File: config.mk
export PLATFORM = asap7
export DESIGN_NAME = spi_xfer_ctrl
export DESIGN_NICKNAME = d
export VERILOG_FILES = /design/src/rtl/spi_xfer_ctrl.sv
export SDC_FILE = /design/constraint.sdc
export NUM_CORES = 1
export LEC_CHECK = 0
export BUFFER_PORTS_ARGS = -buffer_cell BUFx2_ASAP7_75t_R
export CAP_MARGIN = 20
export CORE_UTILIZATION = 40
export CORNER = BC
export DETAILED_ROUTE_END_ITERATION = 10
export HOLD_SLACK_MARGIN = 10.0
export PLACE_DENSITY = 0.59
export SYNTH_ARGS = -nofsm -noshare
export SYNTH_HDL_FRONTEND = slang
export SYNTH_SLANG_ARGS = --single-unit
File: constraint.sdc
# times in ps, capacitances in fF
create_clock -name CLK -period 195 [get_ports CLK]
set_input_delay 19.5 -clock CLK [delete_from_list [all_inputs] [get_ports CLK]]
set_output_delay 19.5 -clock CLK [all_outputs]
set_load 0.5 [all_outputs]
File: src/rtl/spi_xfer_ctrl.sv
// SPI byte-transfer sequencer (CPHA=0, programmable SCK half-period) driven by ctrl-code commands.
// Optional LSB-first wire order when SPI_XFER_LSBF_EN is defined (adds CFG_LSBF input).
module spi_xfer_ctrl #(
  parameter int DIV_W = 4,
  parameter int NSS   = 2
) (
  input  logic             CLK,
  input  logic             nRESET,
  input  logic             CMD_VALID,
  input  logic [1:0]       CMD_OP,
  input  logic [7:0]       CMD_DATA,
  output logic             CMD_READY,
  input  logic [DIV_W-1:0] CFG_DIV,
  input  logic             CFG_CPOL,
`ifdef SPI_XFER_LSBF_EN
  input  logic             CFG_LSBF,
`endif
  input  logic             MISO,
  output logic             MOSI,
  output logic             SCK,
  output logic [NSS-1:0]   nSS,
  output logic [7:0]       RX_DATA,
  output logic             BUSY,
  output logic             DONE,
  output logic             OVR
);

  typedef enum logic [2:0] {IDLE, SETUP, LEAD, TRAIL, FIN} state_t;

  localparam logic [1:0] OP_XFER = 2'b01;
  localparam logic [1:0] OP_SEL  = 2'b10;
  localparam logic [1:0] OP_DSEL = 2'b11;

  state_t           state, nxt;
  logic [7:0]       tx_q, rx_q;
  logic [DIV_W-1:0] div_q, half_q;
  logic [2:0]       bit_q;
  logic             cpol_q, lsbf_q, lsbf_in;
  logic             half_zero, bit_zero;

`ifdef SPI_XFER_LSBF_EN
  assign lsbf_in = CFG_LSBF;
`else
  assign lsbf_in = 1'b0;
`endif

  assign half_zero = (half_q == '0);
  assign bit_zero  = (bit_q == 3'd0);

  always_ff @(posedge CLK) begin
    if (!nRESET) state <= IDLE;
    else         state <= nxt;
  end

  always_comb begin
    nxt       = state;
    CMD_READY = 1'b0;
    BUSY      = 1'b1;
    DONE      = 1'b0;
    case (state)
      IDLE: begin
        CMD_READY = 1'b1;
        BUSY      = 1'b0;
        if (CMD_VALID && CMD_OP == OP_XFER) nxt = SETUP;
      end
      SETUP: nxt = LEAD;
      LEAD:  if (half_zero) nxt = TRAIL;
      TRAIL: if (half_zero) nxt = bit_zero ? FIN : LEAD;
      FIN: begin
        DONE = 1'b1;
        nxt  = IDLE;
      end
      default: nxt = IDLE;
    endcase
  end

  // TX and RX use separate shifters so the unsent TX bits are never overwritten by MISO samples.
  always_ff @(posedge CLK) begin
    if (!nRESET) begin
      SCK     <= 1'b0;
      MOSI    <= 1'b0;
      nSS     <= '1;
      RX_DATA <= 8'h00;
      OVR     <= 1'b0;
      tx_q    <= 8'h00;
      rx_q    <= 8'h00;
      div_q   <= '0;
      half_q  <= '0;
      bit_q   <= 3'd0;
      cpol_q  <= 1'b0;
      lsbf_q  <= 1'b0;
    end else begin
      if (CMD_VALID && !CMD_READY) OVR <= 1'b1;
      else if (CMD_VALID)          OVR <= 1'b0;

      case (state)
        IDLE: begin
          SCK <= CFG_CPOL;
          if (CMD_VALID) begin
            case (CMD_OP)
              OP_SEL:  nSS <= CMD_DATA[NSS-1:0];
              OP_DSEL: nSS <= '1;
              OP_XFER: begin
                tx_q   <= CMD_DATA;
                div_q  <= CFG_DIV;
                cpol_q <= CFG_CPOL;
                lsbf_q <= lsbf_in;
              end
              default: ;
            endcase
          end
        end
        SETUP: begin
          MOSI   <= lsbf_q ? tx_q[0] : tx_q[7];
          SCK    <= cpol_q;
          bit_q  <= 3'd7;
          half_q <= div_q;
        end
        LEAD: begin
          if (half_zero) begin
            SCK    <= ~cpol_q;
            rx_q   <= lsbf_q ? {MISO, rx_q[7:1]} : {rx_q[6:0], MISO};
            half_q <= div_q;
          end else begin
            half_q <= half_q - 1'b1;
          end
        end
        TRAIL: begin
          if (half_zero) begin
            SCK    <= cpol_q;
            half_q <= div_q;
            if (!bit_zero) begin
              tx_q  <= lsbf_q ? {1'b0, tx_q[7:1]} : {tx_q[6:0], 1'b0};
              MOSI  <= lsbf_q ? tx_q[1] : tx_q[6];
              bit_q <= bit_q - 1'b1;
            end
          end else begin
            half_q <= half_q - 1'b1;
          end
        end
        FIN:     RX_DATA <= rx_q;
        default: ;
      endcase
    end
  end

endmodule

==> results of run 1 <==
## cell families after synthesis
group | synth area share, %
compound gates | 24.73
xor+xnor | 0.5181
buf+inv | 9.656
flops | 41.45
simple gates | 23.65
## how the worst min path moves through the flow
stage                               from  depth (start not counted)                     to  slack (ps)
floorplan                         nRESET                          3  state[2]$_SDFFE_PN0P_          30
global placement    tx_q[3]$_SDFFE_PN0P_                          1   tx_q[3]$_SDFFE_PN0P_          39
detailed placement  tx_q[2]$_SDFFE_PN0P_                          1   tx_q[2]$_SDFFE_PN0P_          39
CTS                             CFG_CPOL                          3    cpol_q$_SDFFE_PN0P_          10
global route                   CMD_OP[0]                          3    nSS[1]$_SDFFE_PN1P_          11
finish                         CMD_OP[0]                          3    nSS[1]$_SDFFE_PN1P_          12
## flip-flops by register name, indices dropped and copies added, names as in the netlist
register	cells
SCK	1
RX_DATA	8
MOSI	1
nSS	2
rx_q	8
cpol_q	1
tx_q	8
OVR	1
state	3
bit_q	3
half_q	4
div_q	4
## per-layer routing
layer / vias to the layer above / routed length, um / share of wire (%)
M7: - / 0 / 0
M3: 71 / 250 / 46
M4: 31 / 27 / 5.0
M5: 0 / 23 / 4.3
M2: 1219 / 238 / 44
M6: 0 / 0 / 0
M1: 962 / - / -
## area by class of cell
type,count,area [sq um],area share (%)
clock buffers,8,0.6269,1.653
flip-flops and latches,44,12.83,33.82
multi-input cells,149,15.22,40.12
repair buffers,76,5.905,15.56
well taps,64,1.866,4.919
inverters,34,1.487,3.920
## report_power, final
group / switching (mW) / leakage (nW) / internal (mW)
clock network: 0.108 / 0.391 / 0.0601
registers: 0.0384 / 7.12 / 0.439
logic: 0.211 / 16.9 / 0.222
## worst register-to-register path, stage delays in order, from the launching register on
cell and delay (ps):
DFFHQNx1 43, BUFx3 15, AND3x2 26, OAI21x1 13, OA211x2 30, BUFx2 18, OA211x2 27, AOI211x1 11
## what timing repair did
action	CTS	global route
endpoints found under the hold margin	17	1
pin swaps	0	1
gates resized for setup	0	2
endpoints found under the setup margin	1	8
hold buffers	19	1
setup buffers	1	6
## cell usage in the layout, fill, tap and decap left out, drive strengths merged, types with 6 or more instances in the layout
master	netlist	final
AND2	9	9
BUF	17	84
DFFHQN	44	44
OA211	34	34
AND3	10	10
INV	34	34
NOR2	6	6
AOI211	7	7
NAND2	33	33
AO21	13	13
OR3	16	16
==> out/metrics.cfg, run 1 <==
[run_status]
outcome = complete, no violations

[global_route]
use_m4_pct = 2.139
gr-max-usage-layer = M2
grt_pass1_vias = 2191
grt_start_max_net_pins = 28
grt_overflow = 0
grt_usage_pct = 6.105
grt_pass1_wl_um = 906
grt_use_m3_pct = 11.75
m2_usage_pct = 13.89

[synth]
synth_nets = 263
yosys_warnings = 1
synthCells = 244
synth_most_common_cell = DFFHQNx1
synth_top_flop_cell = DFFHQNx1
syn_area_per_cell_sq_um = 0.1269
netlist_area_sq_um = 30.95
synth_top_area_share_pct = 41.45
synth_top_cell_by_area = DFFHQNx1
yosysUniqueCellTypes = 21
ys_async_sr_fraction_pct = 0
synth_commonest_cells = DFFHQNx1 (44), INVx1 (34), OA211x2 (34)
ys_seq_area_share_pct = 41.45
synth.area.top_cells = DFFHQNx1 (41%), OA211x2 (13%), NAND2x1 (9.3%), INVx1 (4.8%), OR3x1 (4.5%)
ys_seq_elements = 44

[sta]
rsz0062_at_grt = true
setup_tns_ps = 0
max-slew-margin-rel_pct = 78.64
finalClockSkew_ps = 3.235
fin_ws_ps = 2.047
min_period_ps = 193.0
tightest_slew_ps = 68.34
finalHoldViolations = 0
setup_violations = 0
finalMaxSlewViolations = 0
clock.fmax_mhz = 5183
period_share_pct = 98.95
hold_slack_ps = 12.33

[setup_path]
start_kind = flop
worstPathMaxFanout = 4
slowest_stage = DFFHQNx1
critPathLaunch = state[0]$_SDFFE_PN0P_
critical_path.top_delay_family = compound AO/OA/AOI/OAI gates
r2r.worst_path.cells = 7
cp.arrival_ps = 222
r2r_start = state[0]$_SDFFE_PN0P_
critPathKind = flop to flop
r2r-end = tx_q[2]$_SDFFE_PN0P_
cp_common_cell = OA211x2
rrSetupSlack_ps = 2
path_cells = BUFx3 -> AND3x2 -> OAI21x1 -> OA211x2 -> BUFx2 -> OA211x2 -> AOI211x1
crit_required_ps = 224
cpPeakStageDelay_ps = 43
cp-endpoint = tx_q[2]$_SDFFE_PN0P_
path_buf_inv = 2
cp.depth = 7
worstSetupEndpointType = flop

[clocking]
clkLatencyLatePin_ps = 40
clockBufferDepth = 2
clockRootBuffer = BUFx2
cts.sinks = 44
cts_tree = done
htree_levels = 2
clk_pin_slew_worst_paths_ps = 28
numCtsBuffers = 5

[route]
via_count = 2283
drtAntennaViolNets = 0
drc = 0
wl_per_cell_um = 1.437
drtPass1Iterations = 3
viasPerCell = 6.088
drt_iter0_drc = 62
wl_um = 539

[die]
die_x_um = 10.80
initial_core_util_pct = 40.95
num_rows = 32
io_pins = 35
die-area_sq_um = 116.6
die_h_um = 10.80
core_sq_um = 75.58

[finish]
antennaDiodeCount = 0
fill_cells = 403
finalNonFillerCells = 375
finalInstanceArea_sq_um = 37.94
utilization_pct = 50.19
syn2layout_area_growth_pct = 22.56
drive_gt1_share_pct = 44.05
nets = 329

[power_and_ir_drop]
peakVddDrop_mv = 4.890
p_leak_nw = 24.45
total_power_mw = 1.078
p_per_area_nw_per_um2 = 28430

[place]
gp_congestion = 0.5020
hpwlAfterDp_um = 378.6
dpl.cell_count = 340
dp_slack_ps = 13.81
io_buffers = 34
dpl_cell_area_sq_um = 35.18

[min_path]
hold_path.class = input pin to flop

[flow_run]
maxCapViolations = 0

No activity file was read; power rests on OpenSTA's default activity.
==> run 2: changes to the inputs <==
--- a/config.mk
+++ b/config.mk
@@ -5,7 +5,7 @@
 export SDC_FILE = /design/constraint.sdc
 export NUM_CORES = 1
 export LEC_CHECK = 0
-export BUFFER_PORTS_ARGS = -buffer_cell BUFx2_ASAP7_75t_R
+export BUFFER_PORTS_ARGS = -buffer_cell BUFx3_ASAP7_75t_R
 export CAP_MARGIN = 20
 export CORE_UTILIZATION = 40
 export CORNER = BC
==> out/metrics.cfg, run 2 (synthesis gave the netlist of run 1 again) <==
[power_and_ir_drop]
comb_power_share_pct = 39.5  ; was 40.2%
p_int_uw = 714.2  ; was 721.3 uW
p_per_area_nw_per_um2 = 28000  ; was 28430 nW/um^2
p_leak_nw = 25.08  ; was 24.45 nW
clock_power_share_pct = 15.7  ; was 15.6%
peakVddDrop_mv = 6.317  ; was 4.890 mV
switching_power_uw = 352.5  ; was 357.1 uW
pwr-share-seq_pct = 44.9  ; was 44.2%
swShare_pct = 33.04  ; was 33.11%

[setup_path]
worstSetupEndpointType = flop  ; unchanged
r2r-end = tx_q[6]$_SDFFE_PN0P_  ; was tx_q[2]$_SDFFE_PN0P_
cpPeakStageDelay_ps = 49  ; was 43 ps
start_kind = flop  ; unchanged
r2r_start = state[2]$_SDFFE_PN0P_  ; was state[0]$_SDFFE_PN0P_
critical_path.top_delay_family = compound AO/OA/AOI/OAI gates  ; unchanged
cp.depth = 5  ; was 7
cp.arrival_ps = 214  ; was 222 ps
cp_common_cell = OA211x2  ; unchanged
path_cells = AND3x1 -> OAI21x1 -> OA211x2 -> OA211x2 -> AOI211x1  ; was BUFx3 -> AND3x2 -> OAI21x1 -> OA211x2 -> BUFx2 -> OA211x2 -> AOI211x1
r2r.worst_path.cells = 5  ; was 7
path_buf_inv = 0  ; was 2
critPathKind = flop to flop  ; unchanged
worstPathMaxFanout = 9  ; was 4
slowest_stage = DFFHQNx1  ; unchanged
cp-endpoint = tx_q[6]$_SDFFE_PN0P_  ; was tx_q[2]$_SDFFE_PN0P_
crit_required_ps = 223  ; was 224 ps
critPathLaunch = state[2]$_SDFFE_PN0P_  ; was state[0]$_SDFFE_PN0P_
rrSetupSlack_ps = 9  ; was 2 ps

[sta]
finalClockSkew_ps = 3.798  ; was 3.235 ps
rsz0062_at_grt = false  ; was true
clock.fmax_mhz = 5385  ; was 5183 MHz
hold_slack_ps = 12.20  ; was 12.33 ps
finalHoldViolations = 0  ; unchanged
setup_violations = 0  ; unchanged
tightest_slew_ps = 61.37  ; was 68.34 ps
setup_tns_ps = 0  ; unchanged
period_share_pct = 95.23  ; was 98.95%
max-slew-margin-rel_pct = 80.82  ; was 78.64%
finalMaxSlewViolations = 0  ; unchanged
min_period_ps = 185.7  ; was 193.0 ps

[clocking]
clockRootBuffer = BUFx2  ; unchanged
clockBufferDepth = 2  ; unchanged
cts.sinks = 44  ; unchanged
numCtsBuffers = 5  ; unchanged
clk_pin_slew_worst_paths_ps = 28  ; about the same
clkLatencyLatePin_ps = 40  ; about the same
htree_levels = 2  ; unchanged
cts_tree = done  ; unchanged

[route]
drc = 0  ; unchanged
via_count = 2250  ; was 2283
drtPass1Iterations = 3  ; unchanged
wl_um = 521  ; was 539 um
viasPerCell = 6.065  ; was 6.088
drtAntennaViolNets = 0  ; unchanged
drt_iter0_drc = 35  ; was 62
wl_per_cell_um = 1.404  ; was 1.437 um

[die]
die_h_um = 10.80  ; unchanged
num_rows = 32  ; unchanged
io_pins = 35  ; unchanged
initial_core_util_pct = 40.95  ; unchanged
die-area_sq_um = 116.6  ; unchanged
core_sq_um = 75.58  ; unchanged
die_x_um = 10.80  ; unchanged

[finish]
mostFrequentLayoutCell = BUFx3  ; was BUFx2
syn2layout_area_growth_pct = 23.08  ; was 22.56%
layout_common_cells = BUFx3 (47), DFFHQNx1 (44), INVx1 (34), OA211x2 (34), NAND2x1 (33)  ; was BUFx2 (62), DFFHQNx1 (44), INVx1 (34), OA211x2 (34), NAND2x1 (33)
fill_cells = 446  ; was 403
drive_gt1_share_pct = 43.00  ; was 44.05%
multi_input_area_sq_um = 15.21  ; was 15.22 sq um
antennaDiodeCount = 0  ; unchanged
seq_area_sq_um = 12.83  ; unchanged
reg.largest.list = RX_DATA: 8 flops, rx_q: 8 flops, tx_q: 8 flops  ; unchanged
nets = 325  ; was 329

[min_path]
hold_path.class = input pin to flop  ; unchanged

[place]
gp_congestion = 0.5082  ; was 0.5020
hpwlAfterDp_um = 371.5  ; was 378.6 um
io_buffers = 34  ; unchanged

[global_route]
grt_pass1_wl_um = 882  ; was 906 um
grt_overflow = 0  ; unchanged
grt_start_max_net_pins = 36  ; was 28
grt_pass1_vias = 2123  ; was 2191
grt_usage_pct = 5.920  ; was 6.105%

[run_status]
outcome = complete, no violations  ; unchanged

[flow_run]
maxCapViolations = 0  ; unchanged

[run 2: how the worst min path moves through the flow]
stage | depth (start not counted) | startpoint | to
floorplan | 3 | nRESET | state[2]$_SDFFE_PN0P_
global placement | 1 | tx_q[2]$_SDFFE_PN0P_ | tx_q[2]$_SDFFE_PN0P_
detailed placement | 1 | tx_q[1]$_SDFFE_PN0P_ | tx_q[1]$_SDFFE_PN0P_
CTS | 3 | CMD_VALID | OVR$_SDFFE_PN0P_
global route | 3 | CMD_VALID | OVR$_SDFFE_PN0P_
finish | 3 | CMD_VALID | OVR$_SDFFE_PN0P_
[run 2: layer usage]
layer / vias to the layer above / wire (um) / global-route usage (%)
M7: - / 0 / 0
M6: 0 / 0 / 0
M1: 954 / - / -
M4: 29 / 39 / 2.103
M3: 96 / 239 / 11.53
M5: 0 / 26 / 2.074
M2: 1171 / 216 / 13.22
[run 2: what timing repair did]
| item | 4_1_cts | 5_1_grt |
|---|---|---|
| resized for setup | 0 | 1 |
| hold buffers | 23 | 0 |
| endpoints found under the setup margin | 0 | 1 |
| endpoints found under the hold margin | 19 | 0 |
| setup buffers | 0 | 1 |
[run 2: power groups by stage]
stage | Sequential (mW) | Clock (mW) | Combinational [mW]
after CTS | 0.479 | 0.172 | 0.419
after detailed placement | 0.494 | 0 | 0.407
after global routing | 0.483 | 0.180 | 0.444
after floorplan | 0.490 | 0 | 0.346
after global placement | 0.494 | 0 | 0.406
final | 0.479 | 0.167 | 0.421
[run 2: stage by stage]
step                setup slack [ps]  utilization, %  total power, mW  std cells  cell area, sq um
finish                         9.305           50.41            1.067        371             38.10
global route                   3.388           50.41            1.106        371             38.10
CTS                            1.118           50.21            1.070        370             37.95
detailed placement             13.68           47.16           0.9006        339             35.65
global placement               14.10           47.16           0.9001        339             35.65
floorplan                      2.382               -           0.8362        244             30.97
[run 2: final cells by class]
type                       count  share of cell area (%)
multi-input combinational    149                   39.92
sequential                    44                   33.68
timing repair buffer          72                   15.96
tap                           64                   4.899
inverter                      34                   3.904
clock buffer                   8                   1.646
[run 2: tightest hold or removal path: stages]
cell	delay, ps
BUFx2	11
BUFx3	13
OA211x2	22
==> run 3: changes to the inputs <==
==> constraint.sdc (replaced) <==
# times in ps, capacitances in fF
create_clock -name CLK -period 195 [get_ports CLK]
set_input_delay 39 -clock CLK [delete_from_list [all_inputs] [get_ports CLK]]
set_output_delay 39 -clock CLK [all_outputs]
set_load 0.5 [all_outputs]
==> out/metrics.cfg, run 3 (synthesis gave the netlist of run 1 again) <==
[setup_path]
cp.arrival_ps = 151  ; was 214 ps
start_kind = flop  ; unchanged
critPathKind = flop to primary output  ; was flop to flop
cpPeakStageDelay_ps = 43  ; was 49 ps
critical_path.top_delay_family = flip-flops  ; was compound AO/OA/AOI/OAI gates
path_buf_inv = 2  ; was 0
crit_required_ps = 156  ; was 223 ps
worstSetupEndpointType = primary output  ; was flop
worstPathMaxFanout = 9  ; unchanged
slowest_stage = DFFHQNx1  ; unchanged
path_cells = BUFx3 -> AND2x4 -> AND2x4 -> BUFx3  ; was AND3x1 -> OAI21x1 -> OA211x2 -> OA211x2 -> AOI211x1

[finish]
syn2layout_area_growth_pct = 20.44  ; was 23.08%
fill_cells = 425  ; was 446
multi_input_area_sq_um = 15.40  ; was 15.21 sq um
layout_common_cells = BUFx3 (50), DFFHQNx1 (44), OA211x2 (35)  ; was BUFx3 (47), DFFHQNx1 (44), INVx1 (34), OA211x2 (34), NAND2x1 (33)
finalNonFillerCells = 355  ; was 371
finalInstanceArea_sq_um = 37.28  ; was 38.10 sq um
drive_gt1_share_pct = 40.55  ; was 43.00%
antennaDiodeCount = 0  ; unchanged
mostFrequentLayoutCell = BUFx3  ; unchanged
reg.largest.list = RX_DATA: 8 flops, rx_q: 8 flops, tx_q: 8 flops  ; unchanged
seq_area_sq_um = 12.83  ; unchanged
nets = 309  ; was 325

[clocking]
cts_tree = done  ; unchanged
clockBufferDepth = 2  ; unchanged
htree_levels = 2  ; unchanged
cts.sinks = 44  ; unchanged
clockRootBuffer = BUFx2  ; unchanged
numCtsBuffers = 5  ; unchanged
clkLatencyLatePin_ps = 40  ; about the same
clk_pin_slew_worst_paths_ps = 28  ; about the same

[power_and_ir_drop]
p_int_uw = 721.4  ; was 714.2 uW
comb_power_share_pct = 40.0  ; was 39.5%
pwr-share-seq_pct = 44.4  ; was 44.9%
switching_power_uw = 356.1  ; was 352.5 uW
clock_power_share_pct = 15.6  ; was 15.7%
peakVddDrop_mv = 5.423  ; was 6.317 mV
p_per_area_nw_per_um2 = 28900  ; was 28000 nW/um^2
total_power_mw = 1.078  ; was 1.067 mW
p_leak_nw = 25.26  ; was 25.08 nW
swShare_pct = 33.05  ; was 33.04%

[sta]
clock.fmax_mhz = 5265  ; was 5385 MHz
period_share_pct = 97.40  ; was 95.23%
setup_tns_ps = 0  ; unchanged
max-slew-margin-rel_pct = 80.28  ; was 80.82%
finalMaxSlewViolations = 0  ; unchanged
setup_violations = 0  ; unchanged
finalHoldViolations = 0  ; unchanged
rsz0062_at_grt = false  ; unchanged
tightest_slew_ps = 63.09  ; was 61.37 ps
finalClockSkew_ps = 3.201  ; was 3.798 ps
min_period_ps = 189.9  ; was 185.7 ps

[route]
drt_iter0_drc = 67  ; was 35
wl_per_cell_um = 1.521  ; was 1.404 um
viasPerCell = 6.223  ; was 6.065
via_count = 2209  ; was 2250
drtAntennaViolNets = 0  ; unchanged
drc = 0  ; unchanged
wl_um = 540  ; was 521 um
drtPass1Iterations = 2  ; was 3

[die]
die_h_um = 10.80  ; unchanged
initial_core_util_pct = 40.95  ; unchanged
core_sq_um = 75.58  ; unchanged
die-area_sq_um = 116.6  ; unchanged
die_x_um = 10.80  ; unchanged
io_pins = 35  ; unchanged
num_rows = 32  ; unchanged

[global_route]
grt_start_max_net_pins = 35  ; was 36
grt_overflow = 0  ; unchanged
grt_usage_pct = 6.006  ; was 5.920%
grt_pass1_vias = 2126  ; was 2123
grt_pass1_wl_um = 897  ; was 882 um

[place]
dpl.cell_count = 338  ; was 339
dpl_cell_area_sq_um = 35.68  ; was 35.65 sq um
gp_congestion = 0.5021  ; was 0.5082
hpwlAfterDp_um = 368.5  ; was 371.5 um
io_buffers = 34  ; unchanged

[min_path]
hold_path.class = input pin to flop  ; unchanged

[run_status]
outcome = complete, no violations  ; unchanged

[flow_run]
maxCapViolations = 0  ; unchanged

[run 3: cell types whose count changed in the layout (fill, tap and decap cells not counted)]
| cell | delta |
|---|---|
| OA211x2 | +1 |
| BUFx6f | +2 |
| AND3x2 | +1 |
| BUFx3 | +3 |
| INVx1 | -1 |
| BUFx2 | -22 |
| AND3x1 | -1 |
| AND2x2 | -1 |
| INVx4 | +1 |
| AND2x4 | +1 |
[run 3: worst paths after layout]
check / from / end / slack, ps / cells after the start
worst max-delay path: state[0]$_SDFFE_PN0P_ / DONE / 5 / 4
worst min register to register: tx_q[1]$_SDFFE_PN0P_ / tx_q[1]$_SDFFE_PN0P_ / 40 / 1
worst min-delay path: CFG_DIV[0] / div_q[0]$_SDFFE_PN0P_ / 16 / 2
worst max register to register: state[1]$_SDFFE_PN0P_ / half_q[0]$_SDFFE_PN0P_ / 8 / 7
[run 3: area by class of cell]
type                    instances  area share (%)
well taps                      64           5.006
flip-flops and latches         44           34.42
multi-input cells             150           41.30
inverters                      34           4.106
repair buffers                 55           13.49
clock buffers                   8           1.682
[run 3: power by group through the flow]
stage          Sequential [mW]  Combinational [mW]  Clock (mW)
5_1_grt                  0.482               0.454       0.179
3_5_place_dp             0.493               0.408           0
2_1_floorplan            0.490               0.346           0
3_3_place_gp             0.493               0.407           0
6_report                 0.478               0.432       0.168
4_1_cts                  0.479               0.423       0.172
[run 3: through the flow]
step                setup WS (ps)  utilization, %  hold slack (ps)
detailed placement          14.28           47.20            39.19
global route              0.07525           49.32            13.25
CTS                        0.6066           48.80            14.29
global placement            14.22           47.20            39.44
floorplan                   2.382               -            38.22
finish                      5.077           49.32            15.69
[run 3: routing by layer]
metal  GRT usage (%)  share of wire [%]  vias to the layer above  wire length, um
M1                 -                  -                      925                -
M2             13.88                 43                     1173              233
M3             11.39                 46                       81              250
M4             2.103                5.9                       30               32
M5             2.000                4.4                        0               24
M6                 0                  0                        0                0
M7                 0                  0                        -                0
[run 3: timing repair]
item / 4_1_cts / 5_1_grt
hold buffers: 0 / 0
pin swaps: 0 / 2
cloned: 1 / 1
gates resized for setup: 2 / 4
setup buffers: 5 / 2
endpoints found under the setup margin: 1 / 9
